## config.mk

```make
export PLATFORM = ihp-sg13g2
export DESIGN_NAME = cache_line_aligner_flat
export DESIGN_NICKNAME = d
export VERILOG_FILES = /design/src/rtl/cache_line_aligner_if.sv /design/src/rtl/cache_line_aligner.sv /design/src/flat_wrapper.sv
export SDC_FILE = /design/constraint.sdc
export NUM_CORES = 1
export LEC_CHECK = 0
export BUFFER_PORTS_ARGS = -buffer_cell sg13g2_buf_2
export CORE_MARGIN = 20
export CORE_UTILIZATION = 35
export DETAILED_ROUTE_END_ITERATION = 7
export GPL_ROUTABILITY_DRIVEN = 1
export HOLD_SLACK_MARGIN = 0.08
export PLACE_DENSITY_LB_ADDON = 0.08
export SYNTH_ARGS = -nofsm -noshare
export SYNTH_HDL_FRONTEND = slang
export SYNTH_SLANG_ARGS = --single-unit
```

## constraint.sdc

```tcl
create_clock -name clk -period 10.5 [get_ports clk]
set_input_delay 0.525 -clock clk [delete_from_list [all_inputs] [get_ports clk]]
set_output_delay 0.525 -clock clk [all_outputs]
set_load 0.05 [all_outputs]
```

## src/rtl/cache_line_aligner_if.sv

```systemverilog
// Request, line-fetch and response signals between the CPU port, the cache line
// datapath and the aligner.
interface cache_line_aligner_if #(
  parameter int LINE_BYTES = 32,
  parameter int WORD_BYTES = 4,
  parameter int OFF_W      = $clog2(LINE_BYTES)
);
  logic                    req_valid;
  logic                    req_ready;
  logic                    req_write;
  logic [1:0]              req_size;
  logic                    req_signed;
  logic [OFF_W-1:0]        req_offset;
  logic [8*WORD_BYTES-1:0] req_wdata;

  logic                    line_hi;
  logic                    line_valid;
  logic [8*LINE_BYTES-1:0] line_data;

  logic                    resp_valid;
  logic                    resp_ready;
  logic [8*WORD_BYTES-1:0] resp_rdata;
  logic [LINE_BYTES-1:0]   resp_wmask;
  logic [8*LINE_BYTES-1:0] resp_wline;
  logic                    resp_hi;
  logic                    resp_last;

  // Requester side: issues requests, supplies line data, consumes responses.
  modport master (
    output req_valid, req_write, req_size, req_signed, req_offset, req_wdata,
    output line_valid, line_data, resp_ready,
    input  req_ready, line_hi, resp_valid, resp_rdata, resp_wmask, resp_wline,
    input  resp_hi, resp_last
  );

  modport slave (
    input  req_valid, req_write, req_size, req_signed, req_offset, req_wdata,
    input  line_valid, line_data, resp_ready,
    output req_ready, line_hi, resp_valid, resp_rdata, resp_wmask, resp_wline,
    output resp_hi, resp_last
  );
endinterface

```

## src/rtl/cache_line_aligner.sv

```systemverilog
// Byte/half/word load extraction and store lane placement within a cache line,
// splitting accesses that straddle the line end over two beats.
module cache_line_aligner #(
  parameter int LINE_BYTES = 32,
  parameter int WORD_BYTES = 4,
  parameter int OFF_W      = $clog2(LINE_BYTES)
) (
  input  logic                clk,
  input  logic                rst,
  cache_line_aligner_if.slave bus
);
  localparam int WW   = 8 * WORD_BYTES;
  localparam int LW   = 8 * LINE_BYTES;
  localparam int WIDX = (WORD_BYTES > 1) ? $clog2(WORD_BYTES) : 1;
  localparam logic [OFF_W:0] LINE_N = (OFF_W+1)'(LINE_BYTES);

  typedef enum logic [2:0] {IDLE, FETCH0, FETCH1, RESP0, RESP1} state_t;
  state_t r_state, w_state_next;

  logic                  r_write, r_signed, r_split;
  logic [OFF_W-1:0]      r_offset;
  logic [OFF_W:0]        r_n;
  logic [WW-1:0]         r_wdata, r_result;
  logic [WW-1:0]         r_rdata;
  logic [LINE_BYTES-1:0] r_wmask;
  logic [LW-1:0]         r_wline;
  logic                  r_hi, r_last;

  logic                  w_accept, w_ld_done, w_st_part1, w_done;
  logic [OFF_W:0]        w_req_n, w_req_end;
  logic                  w_req_split;

  always_comb begin
    w_req_n = (OFF_W+1)'(WORD_BYTES);
    case (bus.req_size)
      2'd0:    w_req_n = (OFF_W+1)'(1);
      2'd1:    w_req_n = (OFF_W+1)'(2);
      default: w_req_n = (OFF_W+1)'(WORD_BYTES);
    endcase
  end

  assign w_req_end   = {1'b0, bus.req_offset} + w_req_n;
  assign w_req_split = w_req_end > LINE_N;

  // Store lane image: phase 0 (from the live request) on accept, phase 1 from latched fields.
  logic                  w_st_phase;
  logic [OFF_W-1:0]      w_st_offset;
  logic [OFF_W:0]        w_st_n;
  logic [WW-1:0]         w_st_wdata;
  logic [7:0]            w_wbytes [WORD_BYTES];
  logic [LINE_BYTES-1:0] w_st_mask;
  logic [LW-1:0]         w_st_line;

  assign w_st_phase  = (r_state != IDLE);
  assign w_st_offset = w_st_phase ? r_offset : bus.req_offset;
  assign w_st_n      = w_st_phase ? r_n      : w_req_n;
  assign w_st_wdata  = w_st_phase ? r_wdata  : bus.req_wdata;

  // Load capture and extension.
  logic [7:0]    w_lbytes [LINE_BYTES];
  logic [7:0]    w_rbytes [WORD_BYTES];
  logic [WW-1:0] w_result_next, w_rdata_next;
  logic [WIDX-1:0] w_top;
  logic          w_sign;

  assign w_top  = WIDX'(r_n - (OFF_W+1)'(1));
  assign w_sign = r_signed && w_rbytes[w_top][7];

  genvar gi;
  generate
    for (gi = 0; gi < LINE_BYTES; gi++) begin : g_lane
      logic [OFF_W-1:0] w_k;
      logic             w_wrap, w_hit;
      // Lane gi holds wdata byte (gi - offset) mod LINE_BYTES; lanes below offset wrap to beat 1.
      assign w_k    = OFF_W'(gi) - w_st_offset;
      assign w_wrap = OFF_W'(gi) < w_st_offset;
      assign w_hit  = ({1'b0, w_k} < w_st_n) && (w_wrap == w_st_phase);
      assign w_st_mask[gi]        = w_hit;
      assign w_st_line[8*gi +: 8] = w_hit ? w_wbytes[w_k[WIDX-1:0]] : 8'h00;
      assign w_lbytes[gi]         = bus.line_data[8*gi +: 8];
    end

    for (gi = 0; gi < WORD_BYTES; gi++) begin : g_byte
      logic [OFF_W:0] w_pos;
      logic           w_in, w_cap;
      // The carry out of offset+gi tells which line beat holds result byte gi.
      assign w_pos = {1'b0, r_offset} + (OFF_W+1)'(gi);
      assign w_in  = (OFF_W+1)'(gi) < r_n;
      assign w_cap = bus.line_valid && w_in &&
                     (((r_state == FETCH0) && !w_pos[OFF_W]) ||
                      ((r_state == FETCH1) &&  w_pos[OFF_W]));
      assign w_wbytes[gi] = w_st_wdata[8*gi +: 8];
      assign w_rbytes[gi] = w_cap ? w_lbytes[w_pos[OFF_W-1:0]] : r_result[8*gi +: 8];
      assign w_result_next[8*gi +: 8] = w_rbytes[gi];
      assign w_rdata_next[8*gi +: 8]  = w_in ? w_rbytes[gi] : {8{w_sign}};
    end
  endgenerate

  always_ff @(posedge clk or posedge rst) begin
    if (rst) begin
      r_state <= IDLE;
    end else begin
      r_state <= w_state_next;
    end
  end

  always_comb begin
    w_state_next = r_state;
    w_accept     = 1'b0;
    w_ld_done    = 1'b0;
    w_st_part1   = 1'b0;
    w_done       = 1'b0;
    case (r_state)
      IDLE: if (bus.req_valid) begin
        w_accept     = 1'b1;
        w_state_next = bus.req_write ? RESP0 : FETCH0;
      end
      FETCH0: if (bus.line_valid) begin
        if (r_split) begin
          w_state_next = FETCH1;
        end else begin
          w_state_next = RESP0;
          w_ld_done    = 1'b1;
        end
      end
      FETCH1: if (bus.line_valid) begin
        w_state_next = RESP0;
        w_ld_done    = 1'b1;
      end
      RESP0: if (bus.resp_ready) begin
        if (r_write && r_split) begin
          w_state_next = RESP1;
          w_st_part1   = 1'b1;
        end else begin
          w_state_next = IDLE;
          w_done       = 1'b1;
        end
      end
      RESP1: if (bus.resp_ready) begin
        w_state_next = IDLE;
        w_done       = 1'b1;
      end
      default: w_state_next = IDLE;
    endcase
  end

  always_ff @(posedge clk or posedge rst) begin
    if (rst) begin
      r_write  <= 1'b0;
      r_signed <= 1'b0;
      r_split  <= 1'b0;
      r_offset <= '0;
      r_n      <= '0;
      r_wdata  <= '0;
      r_result <= '0;
      r_rdata  <= '0;
      r_wmask  <= '0;
      r_wline  <= '0;
      r_hi     <= 1'b0;
      r_last   <= 1'b0;
    end else begin
      if (w_accept) begin
        r_write  <= bus.req_write;
        r_signed <= bus.req_signed;
        r_split  <= w_req_split;
        r_offset <= bus.req_offset;
        r_n      <= w_req_n;
        r_wdata  <= bus.req_wdata;
        r_result <= '0;
      end else if ((r_state == FETCH0) || (r_state == FETCH1)) begin
        r_result <= w_result_next;
      end

      // Response registers are loaded on entry to RESP0/RESP1 and cleared after the last beat.
      if (w_accept && bus.req_write) begin
        r_rdata <= '0;
        r_wmask <= w_st_mask;
        r_wline <= w_st_line;
        r_hi    <= 1'b0;
        r_last  <= !w_req_split;
      end else if (w_ld_done) begin
        r_rdata <= w_rdata_next;
        r_wmask <= '0;
        r_wline <= '0;
        r_hi    <= 1'b0;
        r_last  <= 1'b1;
      end else if (w_st_part1) begin
        r_wmask <= w_st_mask;
        r_wline <= w_st_line;
        r_hi    <= 1'b1;
        r_last  <= 1'b1;
      end else if (w_done) begin
        r_rdata <= '0;
        r_wmask <= '0;
        r_wline <= '0;
        r_hi    <= 1'b0;
        r_last  <= 1'b0;
      end
    end
  end

  assign bus.req_ready  = (r_state == IDLE);
  assign bus.line_hi    = (r_state == FETCH1);
  assign bus.resp_valid = (r_state == RESP0) || (r_state == RESP1);
  assign bus.resp_rdata = r_rdata;
  assign bus.resp_wmask = r_wmask;
  assign bus.resp_wline = r_wline;
  assign bus.resp_hi    = r_hi;
  assign bus.resp_last  = r_last;
endmodule

```

## src/flat_wrapper.sv

```systemverilog
// flat-port wrapper written by rule: the top's interface ports become plain ports
module cache_line_aligner_flat 
#(
  parameter int LINE_BYTES = 32,
  parameter int WORD_BYTES = 4,
  parameter int OFF_W      = $clog2(LINE_BYTES)
)
  (clk, rst, bus_req_valid, bus_req_write, bus_req_size, bus_req_signed, bus_req_offset, bus_req_wdata, bus_line_valid, bus_line_data, bus_resp_ready, bus_req_ready, bus_line_hi, bus_resp_valid, bus_resp_rdata, bus_resp_wmask, bus_resp_wline, bus_resp_hi, bus_resp_last);
  cache_line_aligner_if #(.LINE_BYTES(LINE_BYTES), .WORD_BYTES(WORD_BYTES), .OFF_W(OFF_W)) bus_i ();
  input  logic clk;
  input  logic rst;
  input wire logic [$bits(bus_i.req_valid)-1:0] bus_req_valid;
  input wire logic [$bits(bus_i.req_write)-1:0] bus_req_write;
  input wire logic [$bits(bus_i.req_size)-1:0] bus_req_size;
  input wire logic [$bits(bus_i.req_signed)-1:0] bus_req_signed;
  input wire logic [$bits(bus_i.req_offset)-1:0] bus_req_offset;
  input wire logic [$bits(bus_i.req_wdata)-1:0] bus_req_wdata;
  input wire logic [$bits(bus_i.line_valid)-1:0] bus_line_valid;
  input wire logic [$bits(bus_i.line_data)-1:0] bus_line_data;
  input wire logic [$bits(bus_i.resp_ready)-1:0] bus_resp_ready;
  output wire logic [$bits(bus_i.req_ready)-1:0] bus_req_ready;
  output wire logic [$bits(bus_i.line_hi)-1:0] bus_line_hi;
  output wire logic [$bits(bus_i.resp_valid)-1:0] bus_resp_valid;
  output wire logic [$bits(bus_i.resp_rdata)-1:0] bus_resp_rdata;
  output wire logic [$bits(bus_i.resp_wmask)-1:0] bus_resp_wmask;
  output wire logic [$bits(bus_i.resp_wline)-1:0] bus_resp_wline;
  output wire logic [$bits(bus_i.resp_hi)-1:0] bus_resp_hi;
  output wire logic [$bits(bus_i.resp_last)-1:0] bus_resp_last;
  assign bus_i.req_valid = bus_req_valid;
  assign bus_i.req_write = bus_req_write;
  assign bus_i.req_size = bus_req_size;
  assign bus_i.req_signed = bus_req_signed;
  assign bus_i.req_offset = bus_req_offset;
  assign bus_i.req_wdata = bus_req_wdata;
  assign bus_i.line_valid = bus_line_valid;
  assign bus_i.line_data = bus_line_data;
  assign bus_i.resp_ready = bus_resp_ready;
  assign bus_req_ready = bus_i.req_ready;
  assign bus_line_hi = bus_i.line_hi;
  assign bus_resp_valid = bus_i.resp_valid;
  assign bus_resp_rdata = bus_i.resp_rdata;
  assign bus_resp_wmask = bus_i.resp_wmask;
  assign bus_resp_wline = bus_i.resp_wline;
  assign bus_resp_hi = bus_i.resp_hi;
  assign bus_resp_last = bus_i.resp_last;
  cache_line_aligner #(.LINE_BYTES(LINE_BYTES), .WORD_BYTES(WORD_BYTES), .OFF_W(OFF_W)) u_core (.clk(clk), .rst(rst), .bus(bus_i));
endmodule
```

After elaboration in Yosys (flattened, before gate mapping)

Index checks and enable logic that the tools add are counted.

Register bits after elaboration: 400
Input bits: 302
Word-level logic and storage cells: 497
Output and inout port bits: 325

Reductions and logical operators: 66
$lt $le $gt $ge: 105
Bitwise operators: 38
Eq/ne operators: 42
Add/subtract/negate cells: 37
Muxes and demuxes: 196

Operators by type and width:

| kind                                                                 | count |
|---|---|
| 256-bit 2-to-1 mux                                                   | 4 |
| 8-bit 2-to-1 mux                                                     | 114 |
| 8-bit binary-select mux with 2-bit select                            | 33 |
| 32-bit 2-to-1 mux                                                    | 10 |
| 5-bit by 6-bit < comparator with 1-bit output                        | 32 |
| 8-bit binary-select mux with 5-bit select                            | 4 |
| 3-bit >= comparator (second input constant)                          | 33 |
| 2-bit inverter with 3-bit output                                     | 33 |
| 5-bit subtractor (first input constant)                              | 16 |
| 5-bit < comparator (first input constant)                            | 15 |
| 1-bit logical AND                                                    | 49 |
| 4-bit by 5-bit < comparator with 1-bit output (first input constant) | 8 |
| 4-bit by 5-bit subtractor with 5-bit output (first input constant)   | 8 |
| 1-bit equality test                                                  | 31 |
| 6-bit >= comparator (second input constant)                          | 4 |
| 5-bit inverter with 6-bit output                                     | 4 |
| 3-bit 2-to-1 mux                                                     | 7 |
| 3-bit by 5-bit < comparator with 1-bit output (first input constant) | 4 |
| 3-bit by 5-bit subtractor with 5-bit output (first input constant)   | 4 |
| 1-bit 2-to-1 mux                                                     | 18 |
| 3-bit case mux with 5 select lines                                   | 1 |
| 5-bit by 2-bit adder with 6-bit output (second input constant)       | 2 |
| 1-bit by 5-bit < comparator with 1-bit output (first input constant) | 2 |
| 2-bit by 5-bit < comparator with 1-bit output (first input constant) | 2 |
| 28 further kinds                                                     | 46 |

Logic depth before layout (Yosys ltp)

Depth after elaboration: 13
Mapped depth: 15

Least setup slack after synthesis

No wires, ideal clock.

Path kind: input-to-reg
From: in bus_req_offset[0]
To: reg u_core.r_wline[112], in the netlist u_core.bus.resp_wline[112]
Setup slack: 8.733 ns
Stages: 12
Buffers on the path: 6
Arrival time: 1.639 ns
Required time: 10.373 ns
Library setup time: 0.127 ns
Cell sequence: buf_2 > mux2_1 > buf_8 > and2_1 > buf_2 > nand2_2 > buf_8 > nand4_1 > buf_2 > or4_1 > buf_4 > o21ai_1

Cells in the longest elaborated chain, start to end: 10

Ends and longest elaborated chain:

| element                                                                               | RTL line                  | RTL |
|---|---|---|
| start: declaration                                                                    | flat_wrapper.sv:16        | `input wire logic [$bits(bus_i.req_offset)-1:0] bus_req_offset;` |
| 5-bit 2-to-1 mux *                                                                    | cache_line_aligner.sv:55  | `assign w_st_offset = w_st_phase ? r_offset : bus.req_offset;` |
| branches (longest 5 deep; another with 5-bit by 6-bit < comparator with 1-bit output) | -                         |  |
| 8-bit 2-to-1 mux *                                                                    | cache_line_aligner.sv:79  | `assign w_st_line[8*gi +: 8] = w_hit ? w_wbytes[w_k[WIDX-1:0]] : 8'h00;` |
| 256-bit 2-to-1 mux                                                                    | cache_line_aligner.sv:187 | `end else if (w_st_part1) begin` |
| 256-bit 2-to-1 mux                                                                    | cache_line_aligner.sv:181 | `end else if (w_ld_done) begin` |
| 256-bit 2-to-1 mux *                                                                  | cache_line_aligner.sv:175 | `if (w_accept && bus.req_write) begin` |
| end signal: assignment                                                                | cache_line_aligner.sv:178 | `r_wline <= w_st_line;` |
| end signal: assignment                                                                | cache_line_aligner.sv:189 | `r_wline <= w_st_line;` |
| end: declaration                                                                      | cache_line_aligner.sv:26  | `logic [LW-1:0] r_wline;` |

Every way passes the cells marked *. The select of a mux whose other input is x is not followed.
A chain may end at the register's enable or synchronous reset.

Worst setup path in the final report

From: reg u_core.r_offset[3]
To: reg u_core.r_rdata[27], in the netlist u_core.bus.resp_rdata[27]

Cells in the longest elaborated chain, start to end: 13

Ends and longest elaborated chain:

| element                                                                                                 | RTL line                                           | RTL |
|---|---|---|
| start: declaration                                                                                      | cache_line_aligner.sv:21                           | `logic [OFF_W-1:0] r_offset;` |
| start signal: assignment                                                                                | cache_line_aligner.sv:166                          | `r_offset <= bus.req_offset;` |
| 5-bit by 2-bit adder with 6-bit output / 5-bit by 1-bit adder with 6-bit output (equally long branches) | cache_line_aligner.sv:87                           | `assign w_pos = {1'b0, r_offset} + (OFF_W+1)'(gi);` |
| 5-bit inverter with 6-bit output (not written as such) / 1-bit logical NOT (equally long branches)      | cache_line_aligner.sv:93, cache_line_aligner.sv:90 |  |
| 8-bit binary-select mux with 5-bit select / 1-bit logical AND (equally long branches)                   | cache_line_aligner.sv:93, cache_line_aligner.sv:90 |  |
| 8-bit 2-to-1 mux (not written as such) / 1-bit logical OR (equally long branches)                       | cache_line_aligner.sv:93, cache_line_aligner.sv:90 |  |
| 8-bit 2-to-1 mux (not written as such) / 1-bit logical AND (equally long branches)                      | cache_line_aligner.sv:93, cache_line_aligner.sv:89 |  |
| 8-bit 2-to-1 mux                                                                                        | cache_line_aligner.sv:93                           | `assign w_rbytes[gi] = w_cap ? w_lbytes[w_pos[OFF_W-1:0]] : r_result[8*gi +: 8];` |
| 8-bit binary-select mux with 2-bit select                                                               | cache_line_aligner.sv:67                           | `assign w_sign = r_signed && w_rbytes[w_top][7];` |
| 8-bit 2-to-1 mux (not written as such) (2 in a row)                                                     | cache_line_aligner.sv:67                           |  |
| 1-bit logical AND                                                                                       | cache_line_aligner.sv:67                           |  |
| 8-bit 2-to-1 mux *                                                                                      | cache_line_aligner.sv:95                           | `assign w_rdata_next[8*gi +: 8] = w_in ? w_rbytes[gi] : {8{w_sign}};` |
| 32-bit 2-to-1 mux *                                                                                     | cache_line_aligner.sv:181                          |  |
| 32-bit 2-to-1 mux *                                                                                     | cache_line_aligner.sv:175                          |  |
| end signal: assignment                                                                                  | cache_line_aligner.sv:182                          | `r_rdata <= w_rdata_next;` |
| end: declaration                                                                                        | cache_line_aligner.sv:24                           | `logic [WW-1:0] r_rdata;` |

Mark *: on every way between the ends. The rest lies on a longest branch, timed or not. The select of a mux whose other input is x is not followed.

==> flow_summary.json <==
{
  "status": "finished, final reports clean",
  "r2r_end": "u_core.bus.resp_rdata[27]",
  "wl_metal2_um": 90200,
  "hold_class": "reg -> reg",
  "drtPass1Iterations": 5,
  "fmax_mhz": 326,
  "dp_hpwl_um": 149000,
  "drv_slew": 0,
  "rsz0062_at_grt": "false",
  "highest_layer": "Metal5",
  "antenna_found_initial": 0,
  "drc": 0,
  "synth.distinct_cells": 39,
  "grt_start_max_net_pins": 9,
  "fin_worst_skew_ns": 0.0219,
  "fin_crit_sh_pct": 29.2,
  "taps": 0,
  "fin_nets": 4201,
  "endpoint_kind": "flop",
  "holdCritStartpoint": "u_core.bus.resp_wline[240]",
  "drt_iter0_drc": 1971,
  "vdd_drop_max_v": 0.00316,
  "wl_metal3_um": 80600,
  "worstPathArrival_ns": 3.22,
  "cts_setup_buffers": 0,
  "multiInputGateArea_mm2": 0.0268,
  "syn2layout_area_growth_pct": 13.9,
  "cp.required_ns": 10.66,
  "vias_per_cell": 7.10,
  "initial_core_util_pct": 35.4,
  "ctsHoldBuffers": 0,
  "synth_area_leaders": "dfrbpq_1, mux2_1, o21ai_1, nand2_1, mux4_1",
  "clk_pin_slew_ns": 0.03,
  "syn_nets": 3481,
  "final-instance-count-excl-fill": 3903,
  "p_leak_nw": 5690,
  "yosys.area_share.simple_pct": 18.4,
  "finalHoldViolations": 0,
  "grt_pass1_wl_um": 248000,
  "drv_cap": 0,
  "drt_wl_total_um": 180000,
  "die_area_mm2": 0.178,
  "finalWeightedCongestion": 0.596,
  "whs_endpoint": "u_core.bus.resp_wline[240]",
  "r2r_cells": 12,
  "holdWs_ns": 0.280,
  "netlist_area_mm2": 0.0511,
  "fillers": 9161,
  "setup_viol": 0,
  "insertion_delay_ns": 0.30,
  "syn_area_per_cell_um2": 16.1,
  "synth_top_area_share_pct": 38.4,
  "diodes": 0,
  "synth_compound_area_share_pct": 15.3,
  "worst_slew_pin_slew_ns": 0.819,
  "synth_xor_xnor_area_share_pct": 0.625,
  "layout_commonest_cell": "buf_2",
  "die_w_um": 422,
  "critPathKind": "reg -> reg",
  "clk_path_buf_depth": 3,
  "synth_flop_cell": "dfrbpq_1",
  "post_drt_wl_per_cell_um": 46.0,
  "track_usage_pct": 12.5,
  "slew_headroom_pct": 67.3,
  "hold_depth": 2,
  "via_count": 27701,
  "post_cts_resized": 0,
  "cts_buffers": 59,
  "finalSetupTns_ns": 0,
  "dp_slack_ns": 7.38,
  "setup.worst_path.start_class": "flop",
  "yosysWarnings": 1,
  "cp_max_fo": 8,
  "grt_overflow": 0,
  "yosys-mux-area-fraction_pct": 18.1,
  "synthCells": 3179,
  "synth_comb_area_leader": "simple AND/OR/NAND/NOR gates",
  "regArea_mm2": 0.0196,
  "wl_metal4_um": 8690,
  "die_height_um": 422,
  "h-tree-depth": 3,
  "place_inst": 3838,
  "grt_pass1_vias": 27669,
  "powerDensity_mw_per_mm2": 138,
  "ios": 627,
  "row_count": 100,
  "drv_fanout": 0,
  "core_mm2": 0.144,
  "drive_above_1_share_pct": 18.3,
  "portBuffers": 626,
  "worst_slack_ns": 7.43,
  "period_minus_slack_ns": 3.07,
  "clockRootBuffer": "buf_16",
  "regToRegSetupSlack_ns": 7.43,
  "synth_top_cell_by_area": "dfrbpq_1",
  "clkSinkCount": 400,
  "layout_common_cells": "buf_2, nand2_1, o21ai_1",
  "antenna_left": 0,
  "synth_seq_cells": 400,
  "cts_tree": "done",
  "yosysSeqAreaShare_pct": 38.4,
  "rr_startpoint": "u_core.r_offset[3]",
  "power_mw": 8.02
}
-- report_power, final --
part / total (mW) / internal (mW) / switching (mW)
Clock: 1.38 / 0.899 / 0.473
Sequential: 2.47 / 2.36 / 0.101
Combinational: 4.18 / 1.50 / 2.68
Total: 8.02 / 4.76 / 3.26
-- synth_stat cells (2+ instances only) --
cell type,instances
nand4_1,27
nor4_1,23
buf_16,4
buf_2,152
buf_1,74
buf_8,39
buf_4,95
or3_1,12
and2_1,86
nand3_1,77
mux2_1,321
nand2_2,3
inv_1,45
nand2b_1,89
nor2_2,5
or4_1,7
xnor2_1,18
nand3b_1,13
a22oi_1,81
a21oi_1,159
a21o_1,31
dfrbpq_1,400
nor2b_1,56
o21ai_1,481
xor2_1,4
a221oi_1,49
inv_2,4
mux4_1,89
and3_1,6
nor2_1,121
or2_1,36
nor4_2,3
nor3_1,43
a21oi_2,2
nand2_1,518
nor3_2,3
-- flip-flops by register name, indices dropped and copies added (netlist names), 3 cells and up --
name                   cells
u_core.r_n                 3
u_core.bus.resp_wmask     32
u_core.r_result           32
u_core.bus.resp_rdata     32
u_core.bus.resp_wline    256
u_core.r_offset            5
u_core.r_wdata            32
u_core.r_state             3
-- how the worst max path moves through the flow --
stage          slack (ns)  cells after the start                from                   endpoint
6_report             7.43                     12  u_core.r_offset[3]  u_core.bus.resp_rdata[27]
5_1_grt              7.25                     13  u_core.r_offset[3]  u_core.bus.resp_rdata[24]
4_1_cts              7.50                     12  u_core.r_offset[3]  u_core.bus.resp_rdata[27]
3_5_place_dp         7.38                     13       bus_req_valid  u_core.bus.resp_wline[82]
3_3_place_gp         7.47                     12  u_core.r_offset[3]  u_core.bus.resp_rdata[27]
2_1_floorplan        3.04                      1                 rst         u_core.bus.resp_hi
-- cells by family after synthesis --
| logic type | Yosys count |
|---|---|
| XOR/XNOR | 22 |
| AO/OA/AOI/OAI | 803 |
| flip-flops | 400 |
| buffers and inverters | 414 |
| multiplexers | 410 |
| AND/OR/NAND/NOR | 1130 |
-- per-layer routing --
metal   vias up  track usage, %
Metal5        -          0.0438
Metal4       20           0.627
Metal3     1066            20.2
Metal2    13601            30.3
Metal1    13014               -
-- through the flow --
step | instance area, um2 | utilization (%)
global placement | 55200 | 38.3
finish | 58200 | 40.3
CTS | 58200 | 40.3
detailed placement | 55200 | 38.3
floorplan | 51100 | -
global route | 58200 | 40.3
-- critical path: stages, from the launching register on --
cell and delay (ns):
dfrbpq_1 0.25, buf_1 0.21, buf_1 0.18, buf_1 0.20
buf_1 0.26, buf_1 0.24, buf_1 0.34, buf_1 0.32
mux2_1 0.24, a221oi_1 0.31, a21o_1 0.23, or2_1 0.09
nand3_1 0.07
-- layout make-up --
type                       instances  area share (%)
sequential                       400            33.7
timing repair buffer            1023            14.7
clock buffer                      65            5.07
inverter                          50           0.502
multi-input combinational       2365            46.0
(Power assumes the default switching activity.)
